`config.mk`:
```
export PLATFORM = asap7
export DESIGN_NAME = spi_stp_rx_flat
export DESIGN_NICKNAME = d
export VERILOG_FILES = /design/src/rtl/spi_stp_rx_if.sv /design/src/rtl/spi_stp_rx.sv /design/src/flat_wrapper.sv
export SDC_FILE = /design/constraint.sdc
export NUM_CORES = 1
export LEC_CHECK = 0
export BUFFER_PORTS_ARGS = -buffer_cell BUFx2_ASAP7_75t_R
export CAP_MARGIN = 5
export CORE_ASPECT_RATIO = 0.5
export CORE_UTILIZATION = 40
export CORNER = WC
export CTS_CLUSTER_SIZE = 30
export DETAILED_ROUTE_END_ITERATION = 8
export HOLD_SLACK_MARGIN = 5.0
export PLACE_DENSITY = 0.61
export SETUP_SLACK_MARGIN = 15.0
export SLEW_MARGIN = 10
export SYNTH_ARGS = -nofsm -noshare
export SYNTH_HDL_FRONTEND = slang
export SYNTH_SLANG_ARGS = --single-unit
```
`constraint.sdc`:
```
# times in ps, capacitances in fF
create_clock -name clk -period 388 [get_ports clk]
set_input_delay 19.4 -clock clk [delete_from_list [all_inputs] [get_ports clk]]
set_output_delay 19.4 -clock clk [all_outputs]
set_load 1 [all_outputs]
```
`src/rtl/spi_stp_rx_if.sv`:
```
// spi_stp_rx_if: bundles the serial inputs from the SPI frame controller,
// the valid/ready sample output and the status signals of spi_stp_rx.
//   slave  : the receiver side (consumes cs/stp_en/miso/chansel/clr/ready,
//            drives data/chan/valid/overrun/frame_err/err_cnt)
//   master : the environment side (controller + sample consumer)
`timescale 1ns/1ps
interface spi_stp_rx_if #(
    parameter int ADC_WIDTH = 8,
    parameter int CHAN_W    = 5
);
    logic                 cs;
    logic                 stp_en;
    logic                 miso;
    logic [CHAN_W-1:0]    chansel;
    logic                 clr;
    logic [ADC_WIDTH-1:0] data;
    logic [CHAN_W-1:0]    chan;
    logic                 valid;
    logic                 ready;
    logic                 overrun;
    logic                 frame_err;
    logic [7:0]           err_cnt;

    modport slave (
        input  cs, stp_en, miso, chansel, clr, ready,
        output data, chan, valid, overrun, frame_err, err_cnt
    );

    modport master (
        output cs, stp_en, miso, chansel, clr, ready,
        input  data, chan, valid, overrun, frame_err, err_cnt
    );
endinterface

```
`src/rtl/spi_stp_rx.sv`:
```
// spi_stp_rx: serial-to-parallel receive stage behind the SPI frame
// controller. Shifts in one ADC_WIDTH-bit sample per cs-low frame (after
// LEAD_BITS discarded pad bits, MSB first), tags it with the channel latched
// at frame start and offers it on a valid/ready interface.
// Ports:
//   clk  - system clock, rising edge
//   rst  - synchronous active-high reset
//   bus  - spi_stp_rx_if.slave: cs, stp_en, miso, chansel, clr, ready in;
//          data, chan, valid, overrun, frame_err, err_cnt out
`timescale 1ns/1ps
module spi_stp_rx #(
    parameter int ADC_WIDTH = 8,
    parameter int LEAD_BITS = 4,
    parameter int CHAN_W    = 5
) (
    input  logic         clk,
    input  logic         rst,
    spi_stp_rx_if.slave  bus
);
    localparam int FRAME_BITS = LEAD_BITS + ADC_WIDTH;
    localparam int CNT_MAX    = FRAME_BITS + 1;
    localparam int CNT_W      = $clog2(CNT_MAX + 1);
    localparam logic [CNT_W-1:0] C_FRAME = CNT_W'(FRAME_BITS);
    localparam logic [CNT_W-1:0] C_MAX   = CNT_W'(CNT_MAX);
    localparam logic [CNT_W-1:0] C_LEAD  = CNT_W'(LEAD_BITS);

    logic                 r_cs_d;
    logic                 r_armed;
    logic [CNT_W-1:0]     r_cnt;
    logic [ADC_WIDTH-1:0] r_shift;
    logic [CHAN_W-1:0]    r_tag;
    logic [ADC_WIDTH-1:0] r_data;
    logic [CHAN_W-1:0]    r_chan;
    logic                 r_valid;
    logic                 r_overrun;
    logic                 r_frame_err;
    logic [7:0]           r_err_cnt;

    logic                 w_start;
    logic                 w_end;
    logic                 w_bit;
    logic                 w_good;
    logic                 w_bad;
    logic                 w_load;
    logic [CNT_W-1:0]     w_cnt_base;
    logic [ADC_WIDTH-1:0] w_shift_base;

    // Edges are only honoured once cs has been seen high, so a frame that was
    // already running when reset released is dropped without an error.
    assign w_start = r_armed & ~bus.cs & r_cs_d;
    assign w_end   = r_armed & bus.cs & ~r_cs_d;
    assign w_bit   = r_armed & ~bus.cs & bus.stp_en;

    // A bit arriving in the frame-start cycle accumulates onto the cleared state.
    assign w_cnt_base   = w_start ? '0 : r_cnt;
    assign w_shift_base = w_start ? '0 : r_shift;

    assign w_good = w_end & (r_cnt == C_FRAME);
    assign w_bad  = w_end & (r_cnt != C_FRAME);
    // A good frame loads when the holding register is empty or being drained.
    assign w_load = w_good & (~r_valid | bus.ready);

    always_ff @(posedge clk) begin
        if (rst) begin
            r_cs_d      <= 1'b0;
            r_armed     <= 1'b0;
            r_cnt       <= '0;
            r_shift     <= '0;
            r_tag       <= '0;
            r_data      <= '0;
            r_chan      <= '0;
            r_valid     <= 1'b0;
            r_overrun   <= 1'b0;
            r_frame_err <= 1'b0;
            r_err_cnt   <= 8'd0;
        end else begin
            r_cs_d <= bus.cs;
            if (bus.cs) begin
                r_armed <= 1'b1;
            end

            if (w_start) begin
                r_tag <= bus.chansel;
            end

            if (w_bit) begin
                r_cnt <= (w_cnt_base != C_MAX) ? w_cnt_base + CNT_W'(1) : w_cnt_base;
                // Lead (pad) bits advance the counter but are not shifted in.
                if (w_cnt_base >= C_LEAD) begin
                    r_shift <= (w_shift_base << 1) | ADC_WIDTH'(bus.miso);
                end else begin
                    r_shift <= w_shift_base;
                end
            end else if (w_start) begin
                r_cnt   <= '0;
                r_shift <= '0;
            end

            if (w_load) begin
                r_data  <= r_shift;
                r_chan  <= r_tag;
                r_valid <= 1'b1;
            end else if (r_valid & bus.ready) begin
                r_valid <= 1'b0;
            end

            // Events take priority over clr.
            if (w_good & r_valid & ~bus.ready) begin
                r_overrun <= 1'b1;
            end else if (bus.clr) begin
                r_overrun <= 1'b0;
            end

            r_frame_err <= w_bad;

            if (w_bad) begin
                if (bus.clr) begin
                    r_err_cnt <= 8'd1;
                end else if (r_err_cnt != 8'hFF) begin
                    r_err_cnt <= r_err_cnt + 8'd1;
                end
            end else if (bus.clr) begin
                r_err_cnt <= 8'd0;
            end
        end
    end

    assign bus.data      = r_data;
    assign bus.chan      = r_chan;
    assign bus.valid     = r_valid;
    assign bus.overrun   = r_overrun;
    assign bus.frame_err = r_frame_err;
    assign bus.err_cnt   = r_err_cnt;
endmodule

```
`src/flat_wrapper.sv`:
```
// flat-port wrapper written by rule: the top's interface ports become plain ports
module spi_stp_rx_flat 
#(
    parameter int ADC_WIDTH = 8,
    parameter int LEAD_BITS = 4,
    parameter int CHAN_W    = 5
)
  (clk, rst, bus_cs, bus_stp_en, bus_miso, bus_chansel, bus_clr, bus_ready, bus_data, bus_chan, bus_valid, bus_overrun, bus_frame_err, bus_err_cnt);
  spi_stp_rx_if #(.ADC_WIDTH(ADC_WIDTH), .CHAN_W(CHAN_W)) bus_i ();
  input  logic clk;
  input  logic rst;
  input wire logic [$bits(bus_i.cs)-1:0] bus_cs;
  input wire logic [$bits(bus_i.stp_en)-1:0] bus_stp_en;
  input wire logic [$bits(bus_i.miso)-1:0] bus_miso;
  input wire logic [$bits(bus_i.chansel)-1:0] bus_chansel;
  input wire logic [$bits(bus_i.clr)-1:0] bus_clr;
  input wire logic [$bits(bus_i.ready)-1:0] bus_ready;
  output wire logic [$bits(bus_i.data)-1:0] bus_data;
  output wire logic [$bits(bus_i.chan)-1:0] bus_chan;
  output wire logic [$bits(bus_i.valid)-1:0] bus_valid;
  output wire logic [$bits(bus_i.overrun)-1:0] bus_overrun;
  output wire logic [$bits(bus_i.frame_err)-1:0] bus_frame_err;
  output wire logic [$bits(bus_i.err_cnt)-1:0] bus_err_cnt;
  assign bus_i.cs = bus_cs;
  assign bus_i.stp_en = bus_stp_en;
  assign bus_i.miso = bus_miso;
  assign bus_i.chansel = bus_chansel;
  assign bus_i.clr = bus_clr;
  assign bus_i.ready = bus_ready;
  assign bus_data = bus_i.data;
  assign bus_chan = bus_i.chan;
  assign bus_valid = bus_i.valid;
  assign bus_overrun = bus_i.overrun;
  assign bus_frame_err = bus_i.frame_err;
  assign bus_err_cnt = bus_i.err_cnt;
  spi_stp_rx #(.ADC_WIDTH(ADC_WIDTH), .LEAD_BITS(LEAD_BITS), .CHAN_W(CHAN_W)) u_core (.clk(clk), .rst(rst), .bus(bus_i));
endmodule
```
-- Word level (Yosys, flattened, before mapping)
Index checks and enable logic that the tools add are counted.
- eq/ne operators: 4
- $lt $le $gt $ge: 1
- add/sub/neg operators: 2
- muxes and demuxes: 14
- reductions and logical operators: 5
- bitwise logic cells: 17
- operators with widths (kind ; count):
    $mux 8 ; 7
    $mux 4 ; 3
    $and 1x1->1 ; 11
    $add 8x1->8 const B ; 1
    $ne 4x4->1 const B ; 2
    $ne 8x8->1 const B ; 1
    $or 8x1->8 ; 1
    $reduce_bool 2->1 ; 4
    $add 4x1->4 const B ; 1
    $eq 4x4->1 const B ; 1
    $ge 4x3->1 const B ; 1
    $mux 1 ; 4
    $not 1->1 ; 4
    $reduce_and 2->1 ; 1
    $or 1x1->1 ; 1
- logic and storage cells: 54
- register bits after elaboration: 43
- input bits: 12

-- Depth between registers and ports, before layout
Gate-level depths: netlist of run 1.
- word-level depth: 7
- depth in mapped cells: 8
- depth with buffers taken out: 5

-- Worst setup path before layout of run 1
OpenSTA, ideal clock, no wires.
- path kind: reg2reg
- start: reg u_core.r_err_cnt[1] (netlist: u_core.bus.err_cnt[1])
- end: reg u_core.r_err_cnt[4] (netlist: u_core.bus.err_cnt[4])
- setup slack: -41.3 ps
- data arrival time: 421.4 ps
- required time: 380.1 ps
- library setup time: 7.9 ps
- stages on the path, launching flop included: 7
- period minus slack after synthesis: 429.3 ps
- path buffers: 1
- path through: DFFHQNx1 -> OR3x1 -> OR5x1 -> OA211x2 -> OR2x2 -> OA211x2 -> BUFx6f
- word-level cells in the longest chain between the ends: 4
- RTL lines (what ; line ; source):
    from (decl) ; spi_stp_rx.sv:37 ; logic [7:0] r_err_cnt;
    from (signal assigned) ; spi_stp_rx.sv:120 ; r_err_cnt <= r_err_cnt + 8'd1;
    $add 8x1->8 ; spi_stp_rx.sv:120 ;
    $mux 8 ; spi_stp_rx.sv:119 ; end else if (r_err_cnt != 8'hFF) begin
    $mux 8 ; spi_stp_rx.sv:117 ; if (bus.clr) begin
    $mux 8 ; spi_stp_rx.sv:116 ; if (w_bad) begin
Parallel ways exist; a longest one is shown, timed or not. The select of a mux whose other input is x is not followed.
A chain may end at the register's enable or synchronous reset.

-- Worst setup path after layout of run 1
Same ends and word-level chain as after synthesis.

==> metrics.md, run 1 <==
| Metric | Value |
|---|---|
| CP startpoint kind | `flop` |
| R2R depth | `5` |
| Clk buf depth | `2` |
| CTS Root Cell | `BUFx4` |
| Setup slack, reg-to-reg | `12 ps` |
| Post-Route WL | `489 um` |
| Via Count | `1,969` |
| Max IR drop VDD | `1.539 mV` |
| First-pass GRT wire length | `809 um` |
| Seq cells post-synth | `43` |
| # DRC | `0` |
| Overflow after GRT | `0` |
| Via density | `6.040` |
| Ys Warns | `1` |
| Nets | `295` |
| Post-synthesis sequential area ratio | `0.4328` |
| CP most frequent cell | `OA211x2` |
| Top-area cell type share of the netlist area | `0.4328` |
| Synth Instances | `235` |
| P per Cell Area | `5237 mW/mm^2` |
| Mapped Area | `28.97 um^2` |
| Die ar. | `112.5 um^2` |
| Layout area overhead | `17.82%` |
| Fmax | `2661 MHz` |
| Final core utilization | `0.5021` |
| Iteration-0 DRC Markers | `60` |
| Core footprint | `67.97 um^2` |
| Tot Pwr | `178.8 uW` |
| DR pass1 iterations | `3` |
| Diode count | `0` |
| Synth area leader | `DFFHQNx1` |
| Largest net degree at the start of global routing | `20` |
| Most frequent cell after synthesis | `DFFHQNx1` |
| Setup Skew | `5.465 ps` |
| RSZ-0062 raised after global routing | `true` |
| All-Layer GR Usage | `0.05509` |
| WL per Instance | `1.500 um` |
| Syn Area/Cell | `0.1233 um^2` |
| Max-slew headroom | `0.6589` |
| Final setup violating endpoints | `0` |
| Ratio of cells with drive above 1 in the final layout | `0.4965` |
| Top cells by area, synth | `DFFHQNx1, OA211x2, BUFx2, NAND2x1, INVx1` |
| Row count | `21` |
| Placer congestion estimate | `0.4943` |
| Slowest cell on the critical path | `DFFHQNx1` |
| Hold path depth | `3` |
| Number of buffers created by CTS | `5` |
| Final Critical Period | `375.8 ps` |
| Clk sinks | `43` |
| Status | `finished, final reports clean` |
| Initial core utilization | `0.4262` |
| DP HPWL | `357.5 um` |
| Ys async rst share | `0` |
| Clock-pin slew on the worst setup and hold paths | `37 ps` |
| WS Path Type | `flop to flop` |
| Max-Cap Viols | `0` |
| Hold Crit Start | `bus_cs` |
| Clock Latency Late Sink | `82 ps` |
| Io pins | `36` |
| Syn nets | `247` |
| Static Leak | `0.4950 uW` |
| Synth Flop Type | `DFFHQNx1` |
| CP Cell Sequence | `OR3x1 > OR5x1 > OA211x2 > OR2x2 > OA211x2` |
| Worst hold endpoint | `u_core.r_armed$_SDFFE_PP0P_` |
| CP Launch Point | `u_core.bus.err_cnt[1]$_SDFFE_PP0P_` |
| Critical Path RT | `467 ps` |
| Port-buffer cells | `35` |
| CP peak stage delay | `85 ps` |
| Kind of end point of the critical path | `flop` |
| Worst-margin pin slew | `109.1 ps` |
| Hold Path Class | `input port to flop` |
| Top cells by count, synth | `DFFHQNx1, INVx1, BUFx2, OA211x2, NAND2x1` |
| Critical path arrival | `455 ps` |
| Number of global-route vias before repair | `1,870` |
| H-tree levels | `2` |
| CTS tree | `built` |
| Endpoints failing hold | `0` |
| Post-synth cell types | `24` |
| Die width | `14.04 um` |
| Worst r2r src | `u_core.bus.err_cnt[1]$_SDFFE_PP0P_` |
| Crit Path Max Fanout | `3` |
| Antenna-violating nets left | `0` |
| R2R Path End | `u_core.bus.err_cnt[4]$_SDFFE_PP0P_` |
| Final worst path period share | `0.9684` |
| Die H | `8.018 um` |
| Slew Limit Fails | `0` |
-- per-layer routing --
layer / wire length, um / part of all wire / GRT usage / vias to the layer above
M1: - / - / - / 839
M2: 220 / 0.45 / 0.1306 / 1018
M3: 208 / 0.43 / 0.09191 / 84
M4: 39 / 0.080 / 0.02652 / 28
M5: 21 / 0.043 / 0.02383 / 0
M6: 0 / 0 / 0 / 0
M7: 0 / 0 / 0 / -
-- flip-flops by register name, indices dropped and copies added, names as in the netlist --
signal                count
u_core.bus.frame_err      1
u_core.bus.data           8
u_core.bus.err_cnt        8
u_core.bus.valid          1
u_core.bus.chan           5
u_core.r_shift            8
u_core.r_cs_d             1
u_core.bus.overrun        1
u_core.r_cnt              4
u_core.r_armed            1
u_core.r_tag              5
-- cells by family (layout without fill, tap and decap cells) --
group,Yosys count,after routing,synth area share
compound gates,48,48,0.1852
xor+xnor,2,2,0.01107
buf+inv,73,122,0.1510
flops,43,43,0.4328
simple gates,69,69,0.2199
-- power breakdown --
part | leakage, uW | internal, uW | switching (uW) | total (uW)
combinational | 0.372 | 5.83 | 5.47 | 11.7
clock | 0.0144 | 30.6 | 31.6 | 62.2
sequential | 0.109 | 104 | 0.856 | 105
-- critical path: cells and delay by family (launching register included) --
family / cells / cell delay [ps]
AO/OA/AOI/OAI: 2 / 117
flip-flops: 1 / 85
AND/OR/NAND/NOR: 3 / 173
-- area by class of cell --
type,instances,area (um^2)
repair buffers,77,5.774
multi-input cells,119,12.12
well taps,42,1.225
flip-flops and latches,43,12.54
inverters,37,1.618
clock buffers,8,0.8602
fillers,366,33.84
-- placed cells by master, fill, tap and decap left out --
cell type,n
BUFx6f,2
OR2x2,3
OA211x2,31
XOR2x2,1
NOR2x2,1
AND4x2,1
OR5x1,1
BUFx2,76
XNOR2x2,1
AND2x2,8
BUFx4,5
OR2x4,1
NAND2x2,1
AO21x1,4
BUFx3,1
OR4x1,3
OR3x1,16
NOR2x1,9
NAND2x1,19
OAI21x1,4
DFFHQNx1,43
NOR3x1,2
INVx1,37
AND3x1,4
BUFx10,1
AOI21x1,1
OA21x2,8
-- through the flow --
step | setup slack [ps] | cell area [um^2] | instances | TNS [ps] | hold WS, ps
final | 12.25 | 34.13 | 326 | 0 | 10.78
after global routing | 3.114 | 34.13 | 326 | 0 | 6.258
after CTS | 3.499 | 33.62 | 319 | 0 | 8.598
after detailed placement | 4.351 | 31.38 | 293 | 0 | 52.17
after global placement | 6.722 | 31.38 | 293 | 0 | 50.35
after floorplan | -37.37 | 29.58 | 235 | -254.6 | 14.26
-- worst max path at each step --
stage	endpoint	slack (ps)
5_1_grt	u_core.bus.err_cnt[4]$_SDFFE_PP0P_	3
3_3_place_gp	u_core.bus.err_cnt[4]$_SDFFE_PP0P_	7
3_5_place_dp	u_core.bus.err_cnt[4]$_SDFFE_PP0P_	4
6_report	u_core.bus.err_cnt[4]$_SDFFE_PP0P_	12
4_1_cts	u_core.bus.err_cnt[1]$_SDFFE_PP0P_	3
2_1_floorplan	u_core.bus.err_cnt[4]$_SDFFE_PP0P_	-37
-- what timing repair did --
| action | in CTS | in global routing |
|---|---|---|
| hold endpoints to repair | 14 | 0 |
| pin swaps | 2 | 15 |
| hold buffers | 15 | 0 |
| cloned | 0 | 0 |
| gates resized for setup | 0 | 0 |
| endpoints found under the setup margin | 9 | 11 |
| setup buffers | 3 | 7 |
No activity file was read; power rests on OpenSTA's default activity.
==> run 2, diff against run 1 <==
--- a/config.mk
+++ b/config.mk
@@ -13,6 +13,7 @@
 export CTS_CLUSTER_SIZE = 30
 export DETAILED_ROUTE_END_ITERATION = 8
 export HOLD_SLACK_MARGIN = 5.0
+export MAX_ROUTING_LAYER = M5
 export PLACE_DENSITY = 0.61
 export SETUP_SLACK_MARGIN = 15.0
 export SLEW_MARGIN = 10
==> metrics.md, run 2 (synthesis results as in run 1) <==
| Metric | Value |
|---|---|
| Status | `finished, final reports clean` |
| Die H | `8.018 um` |
| Worst hold endpoint | `u_core.bus.err_cnt[7]$_SDFFE_PP0P_` |
| Worst r2r src | `u_core.bus.err_cnt[0]$_SDFFE_PP0P_` |
| FILL cells | `354` |
| Final instance area | `33.96 um^2` |
| Die width | `14.04 um` |
| Hold Crit Start | `rst` |
| R2R Path End | `u_core.bus.err_cnt[4]$_SDFFE_PP0P_` |
| Setup slack, reg-to-reg | `8 ps` |
| RSZ-0062 raised after global routing | `true` |
| WL per Instance | `1.526 um` |
| Core footprint | `67.97 um^2` |
| Max-Cap Viols | `0` |
| WS Path Type | `flop to flop` |
| CTS Root Cell | `BUFx4` |
| H-tree levels | `2` |
| Diode count | `0` |
| Setup Skew | `4.827 ps` |
| Final Critical Period | `380.0 ps` |
| Slew Limit Fails | `0` |
| Placer congestion estimate | `0.5352` |
| Pre-CTS WS | `3.678 ps` |
| Hold Path Class | `input port to flop` |
| Via density | `6.198` |
| Clock Latency Late Sink | `81 ps` |
| Number of buffers created by CTS | `5` |
| Critical path arrival | `459 ps` |
| Commonest cells after routing, fill and taps aside | `BUFx2, DFFHQNx1, INVx1` |
| R2R depth | `5` |
| Max-slew headroom | `0.6710` |
| Final worst path period share | `0.9794` |
| Worst-margin pin slew | `105.3 ps` |
| Final setup violating endpoints | `0` |
| P per Cell Area | `5273 mW/mm^2` |
| Die ar. | `112.5 um^2` |
| Antenna-violating nets left | `0` |
| Max layer used | `M5` |
| Sum Neg Setup Slack | `0 ps` |
| Hold WS | `10.30 ps` |
| DP HPWL | `355.6 um` |
| Largest net degree at the start of global routing | `20` |
| Iteration-0 DRC Markers | `40` |
| # DRC | `0` |
| Clock-pin slew on the worst setup and hold paths | `37 ps` |
| Io pins | `36` |
| Wire length on M3 | `214 um` |
| Via Count | `2,002` |
| Endpoints failing hold | `0` |
| Initial core utilization | `0.4262` |
| First-pass GRT wire length | `817 um` |
| Critical Path RT | `467 ps` |
| Post-Route WL | `493 um` |
| CP startpoint kind | `flop` |
| Layout area overhead | `17.21%` |
| Kind of end point of the critical path | `flop` |
| M4 WL | `32 um` |
| Static Leak | `0.4926 uW` |
| Port-buffer cells | `35` |
| Ratio of cells with drive above 1 in the final layout | `0.4911` |
| Placed cell area | `31.38 um^2` |
| M2 Wirelength | `225 um` |
| Fin worst setup slack | `7.975 ps` |
| Nets | `293` |
| CTS tree | `built` |
| Fmax | `2631 MHz` |
| All-Layer GR Usage | `0.07231` |
| Max IR drop VDD | `1.819 mV` |
| Commonest non-fill, non-tap cell in the layout | `BUFx2` |
| Row count | `21` |
| Clk buf depth | `2` |
| DR pass1 iterations | `2` |
| Clk sinks | `43` |
| Overflow after GRT | `0` |
| Number of global-route vias before repair | `1,862` |
| Crit Path Max Fanout | `3` |
| Hold path depth | `4` |
-- run 2: cell count changes in the layout (fill, tap and decap cells not counted) --
| cell | previous run | this run |
|---|---|---|
| BUFx4f | 0 | 1 |
| BUFx2 | 76 | 72 |
-- run 2: area by class of cell --
cell class	instances	area [um^2]	share of cell area
Clock buffer	7	0.8311	0.02447
Sequential cell	43	12.54	0.3693
Multi-Input combinational cell	119	12.12	0.3568
Timing Repair Buffer	75	5.628	0.1657
Tap cell	42	1.225	0.03607
Inverter	37	1.618	0.04766
-- run 2: how the worst max path moves through the flow --
stage | from | end | slack [ps] | depth (start not counted)
6_report | u_core.bus.err_cnt[0]$_SDFFE_PP0P_ | u_core.bus.err_cnt[4]$_SDFFE_PP0P_ | 8 | 5
5_1_grt | u_core.bus.err_cnt[2]$_SDFFE_PP0P_ | u_core.bus.err_cnt[4]$_SDFFE_PP0P_ | 0.02 | 5
4_1_cts | u_core.bus.err_cnt[4]$_SDFFE_PP0P_ | u_core.bus.err_cnt[4]$_SDFFE_PP0P_ | 3 | 5
3_5_place_dp | u_core.bus.err_cnt[4]$_SDFFE_PP0P_ | u_core.bus.err_cnt[4]$_SDFFE_PP0P_ | 4 | 5
3_3_place_gp | u_core.bus.err_cnt[5]$_SDFFE_PP0P_ | u_core.bus.err_cnt[4]$_SDFFE_PP0P_ | 7 | 5
2_1_floorplan | u_core.bus.err_cnt[1]$_SDFFE_PP0P_ | u_core.bus.err_cnt[4]$_SDFFE_PP0P_ | -37 | 6
-- run 2: per-stage QoR --
step | total power (uW) | cells | util
6_report | 179.1 | 323 | 0.4996
5_1_grt | 183.8 | 323 | 0.4996
4_1_cts | 179.7 | 316 | 0.4910
3_5_place_dp | 118.9 | 293 | 0.4616
3_3_place_gp | 118.8 | 293 | 0.4616
2_1_floorplan | 116.0 | 235 | -
-- run 2: critical path, cell delays in order, from the launching register on --
cell and delay (ps):
DFFHQNx1 86, OR3x1 53, OR5x1 83, OA211x2 65, OR2x2 38, OA211x2 52
-- run 2: report_power, final --
| part | switching [uW] | internal, uW | total [uW] |
|---|---|---|---|
| combinational | 5.48 | 5.83 | 11.7 |
| clock | 32.1 | 30.3 | 62.5 |
| sequential | 0.860 | 104 | 105 |
| total | 38.5 | 140 | 179 |
-- run 2: metal layers --
metal,up-vias,global-route usage
M2,1057,0.1341
M4,28,0.02263
M7,-,-
M5,0,0.02271
M6,0,-
M3,83,0.09439
M1,834,-
-- run 2: repair_timing --
item | in CTS | in global routing
endpoints found under the setup margin | 3 | 18
pin swaps | 1 | 18
setup buffers | 2 | 6
hold buffers | 14 | 1
gates cloned | 0 | 0
gates resized for setup | 0 | 0
hold endpoints to repair | 14 | 1
==> run 3, diff against run 2 <==
--- a/config.mk
+++ b/config.mk
@@ -7,6 +7,8 @@
 export LEC_CHECK = 0
 export BUFFER_PORTS_ARGS = -buffer_cell BUFx2_ASAP7_75t_R
 export CAP_MARGIN = 5
+export CELL_PAD_IN_SITES_DETAIL_PLACEMENT = 1
+export CELL_PAD_IN_SITES_GLOBAL_PLACEMENT = 1
 export CORE_ASPECT_RATIO = 0.5
 export CORE_UTILIZATION = 40
 export CORNER = WC
@@ -14,7 +16,7 @@
 export DETAILED_ROUTE_END_ITERATION = 8
 export HOLD_SLACK_MARGIN = 5.0
 export MAX_ROUTING_LAYER = M5
-export PLACE_DENSITY = 0.61
+export PLACE_DENSITY = 0.74
 export SETUP_SLACK_MARGIN = 15.0
 export SLEW_MARGIN = 10
 export SYNTH_ARGS = -nofsm -noshare
==> metrics.md, run 3 (synthesis results as in run 1) <==
| Metric | Value |
|---|---|
| WS Path Type | `flop to flop` |
| Clock-pin slew on the worst setup and hold paths | `40 ps` |
| Top delay family on crit path | `simple AND/OR/NAND/NOR gates` |
| Initial core utilization | `0.4262` |
| Final setup violating endpoints | `0` |
| Critical path arrival | `463 ps` |
| Pre-CTS WS | `2.496 ps` |
| Sum Neg Setup Slack | `0 ps` |
| Core footprint | `67.97 um^2` |
| Final non-filler cell total | `324` |
| Static Leak | `0.5002 uW` |
| Die width | `14.04 um` |
| Row count | `21` |
| Max IR drop VDD | `2.063 mV` |
| Setup slack, reg-to-reg | `3 ps` |
| Post-CTS sizing | `0` |
| Largest net degree at the start of global routing | `23` |
| Placed cells | `293` |
| H-tree levels | `2` |
| CP Cell Sequence | `OR3x1 > OR5x1 > OA211x2 > OR2x2 > OA211x2` |
| Clock Latency Late Sink | `83 ps` |
| CP startpoint kind | `flop` |
| CP bufs+invs | `0` |
| CP most frequent cell | `OA211x2` |
| Commonest non-fill, non-tap cell in the layout | `BUFx2` |
| Port-buffer cells | `35` |
| Die H | `8.018 um` |
| DR pass1 iterations | `2` |
| WL per Instance | `1.679 um` |
| Via Count | `2,002` |
| Iteration-0 DRC Markers | `36` |
| Status | `finished, final reports clean` |
| Clk sinks | `43` |
| Fmax | `2598 MHz` |
| DP HPWL | `388.6 um` |
| All-Layer GR Usage | `0.07872` |
| Crit Path Max Fanout | `3` |
| Endpoints failing hold | `0` |
| Ratio of cells with drive above 1 in the final layout | `0.4929` |
| Slew Limit Fails | `0` |
| FILL cells | `484` |
| Slowest cell on the critical path | `DFFHQNx1` |
| CTS tree | `built` |
| Placer congestion estimate | `0.5463` |
| Antenna-violating nets left | `0` |
| CP peak stage delay | `88 ps` |
| Nets | `293` |
| Final instance area | `34.35 um^2` |
| Clk buf depth | `2` |
| Commonest cells after routing, fill and taps aside | `BUFx2, DFFHQNx1, INVx1` |
| P per Cell Area | `5802 mW/mm^2` |
| Fin worst setup slack | `3.133 ps` |
| Max-slew headroom | `0.6436` |
| Diode count | `0` |
| RSZ-0062 raised after global routing | `true` |
| Via density | `6.179` |
| Worst-margin pin slew | `114.1 ps` |
| Critical Path RT | `466 ps` |
| Max-Cap Viols | `0` |
| Placed cell area | `31.38 um^2` |
| Final Critical Period | `384.9 ps` |
| Final worst path period share | `0.9919` |
| Hold Path Class | `input port to flop` |
| Layout area overhead | `18.57%` |
| Number of buffers created by CTS | `5` |
| Die ar. | `112.5 um^2` |
| CTS Root Cell | `BUFx4` |
| Number of global-route vias before repair | `2,057` |
| Post-Route WL | `544 um` |
| Io pins | `36` |
| Overflow after GRT | `0` |
| Kind of end point of the critical path | `flop` |
| First-pass GRT wire length | `898 um` |
| # DRC | `0` |
| Setup Skew | `6.101 ps` |
-- run 3: changes by cell type in the layout (fill, tap and decap cells not counted), sizes merged --
cell  change
BUF       +1
-- run 3: area by class of cell --
class	instances	area, um^2	area share
Inverter	37	1.618	0.04711
Clock buffer	8	1.225	0.03565
Tap cell	42	1.225	0.03565
Timing Repair Buffer	75	5.628	0.1638
Multi-Input combinational cell	119	12.12	0.3527
Sequential cell	43	12.54	0.3650
-- run 3: layer usage --
metal  track usage  up-vias  wire length, um
M1               -      835                -
M2          0.1322     1068              242
M3          0.1203       74              256
M4         0.02228       25               29
M5         0.01973        0               16
M6               -        0                0
M7               -        -                0
-- run 3: path summary, 6_finish.rpt --
check,startpoint,endpoint,cells past startpoint
hold / removal,bus_chansel[4],u_core.r_tag[4]$_SDFFE_PP0P_,3
hold reg to reg,u_core.bus.overrun$_SDFFE_PP0P_,u_core.bus.overrun$_SDFFE_PP0P_,1
setup / recovery,u_core.bus.err_cnt[5]$_SDFFE_PP0P_,u_core.bus.err_cnt[4]$_SDFFE_PP0P_,5
setup reg to reg,u_core.bus.err_cnt[5]$_SDFFE_PP0P_,u_core.bus.err_cnt[4]$_SDFFE_PP0P_,5
-- run 3: where the power goes --
part           switching [uW]  internal [uW]  total (uW)  leakage (uW)
logic                    5.60           5.90        11.9         0.368
registers               0.875            104         105         0.109
clock network            33.8           48.8        82.6        0.0233
-- run 3: repair_timing --
action | CTS | global route
hold endpoints to repair | 16 | 2
setup buffers | 6 | 2
hold buffers | 13 | 2
setup endpoints to repair | 6 | 11
pin swaps | 3 | 12
-- run 3: stage by stage --
| step | hold WS, ps | utilization | total power [uW] |
|---|---|---|---|
| detailed placement | 51.59 | 0.4616 | 119.0 |
| finish | 7.487 | 0.5054 | 199.3 |
| floorplan | 14.26 | - | 116.0 |
| CTS | 7.254 | 0.5011 | 199.6 |
| global route | 5.019 | 0.5054 | 203.4 |
| global placement | 50.85 | 0.4616 | 118.9 |
-- run 3: worst register-to-register path: cells and delay by family (launching register included) --
| family | cells | stage delay [ps] |
|---|---|---|
| compound gates | 2 | 117 |
| flops | 1 | 88 |
| simple gates | 3 | 175 |
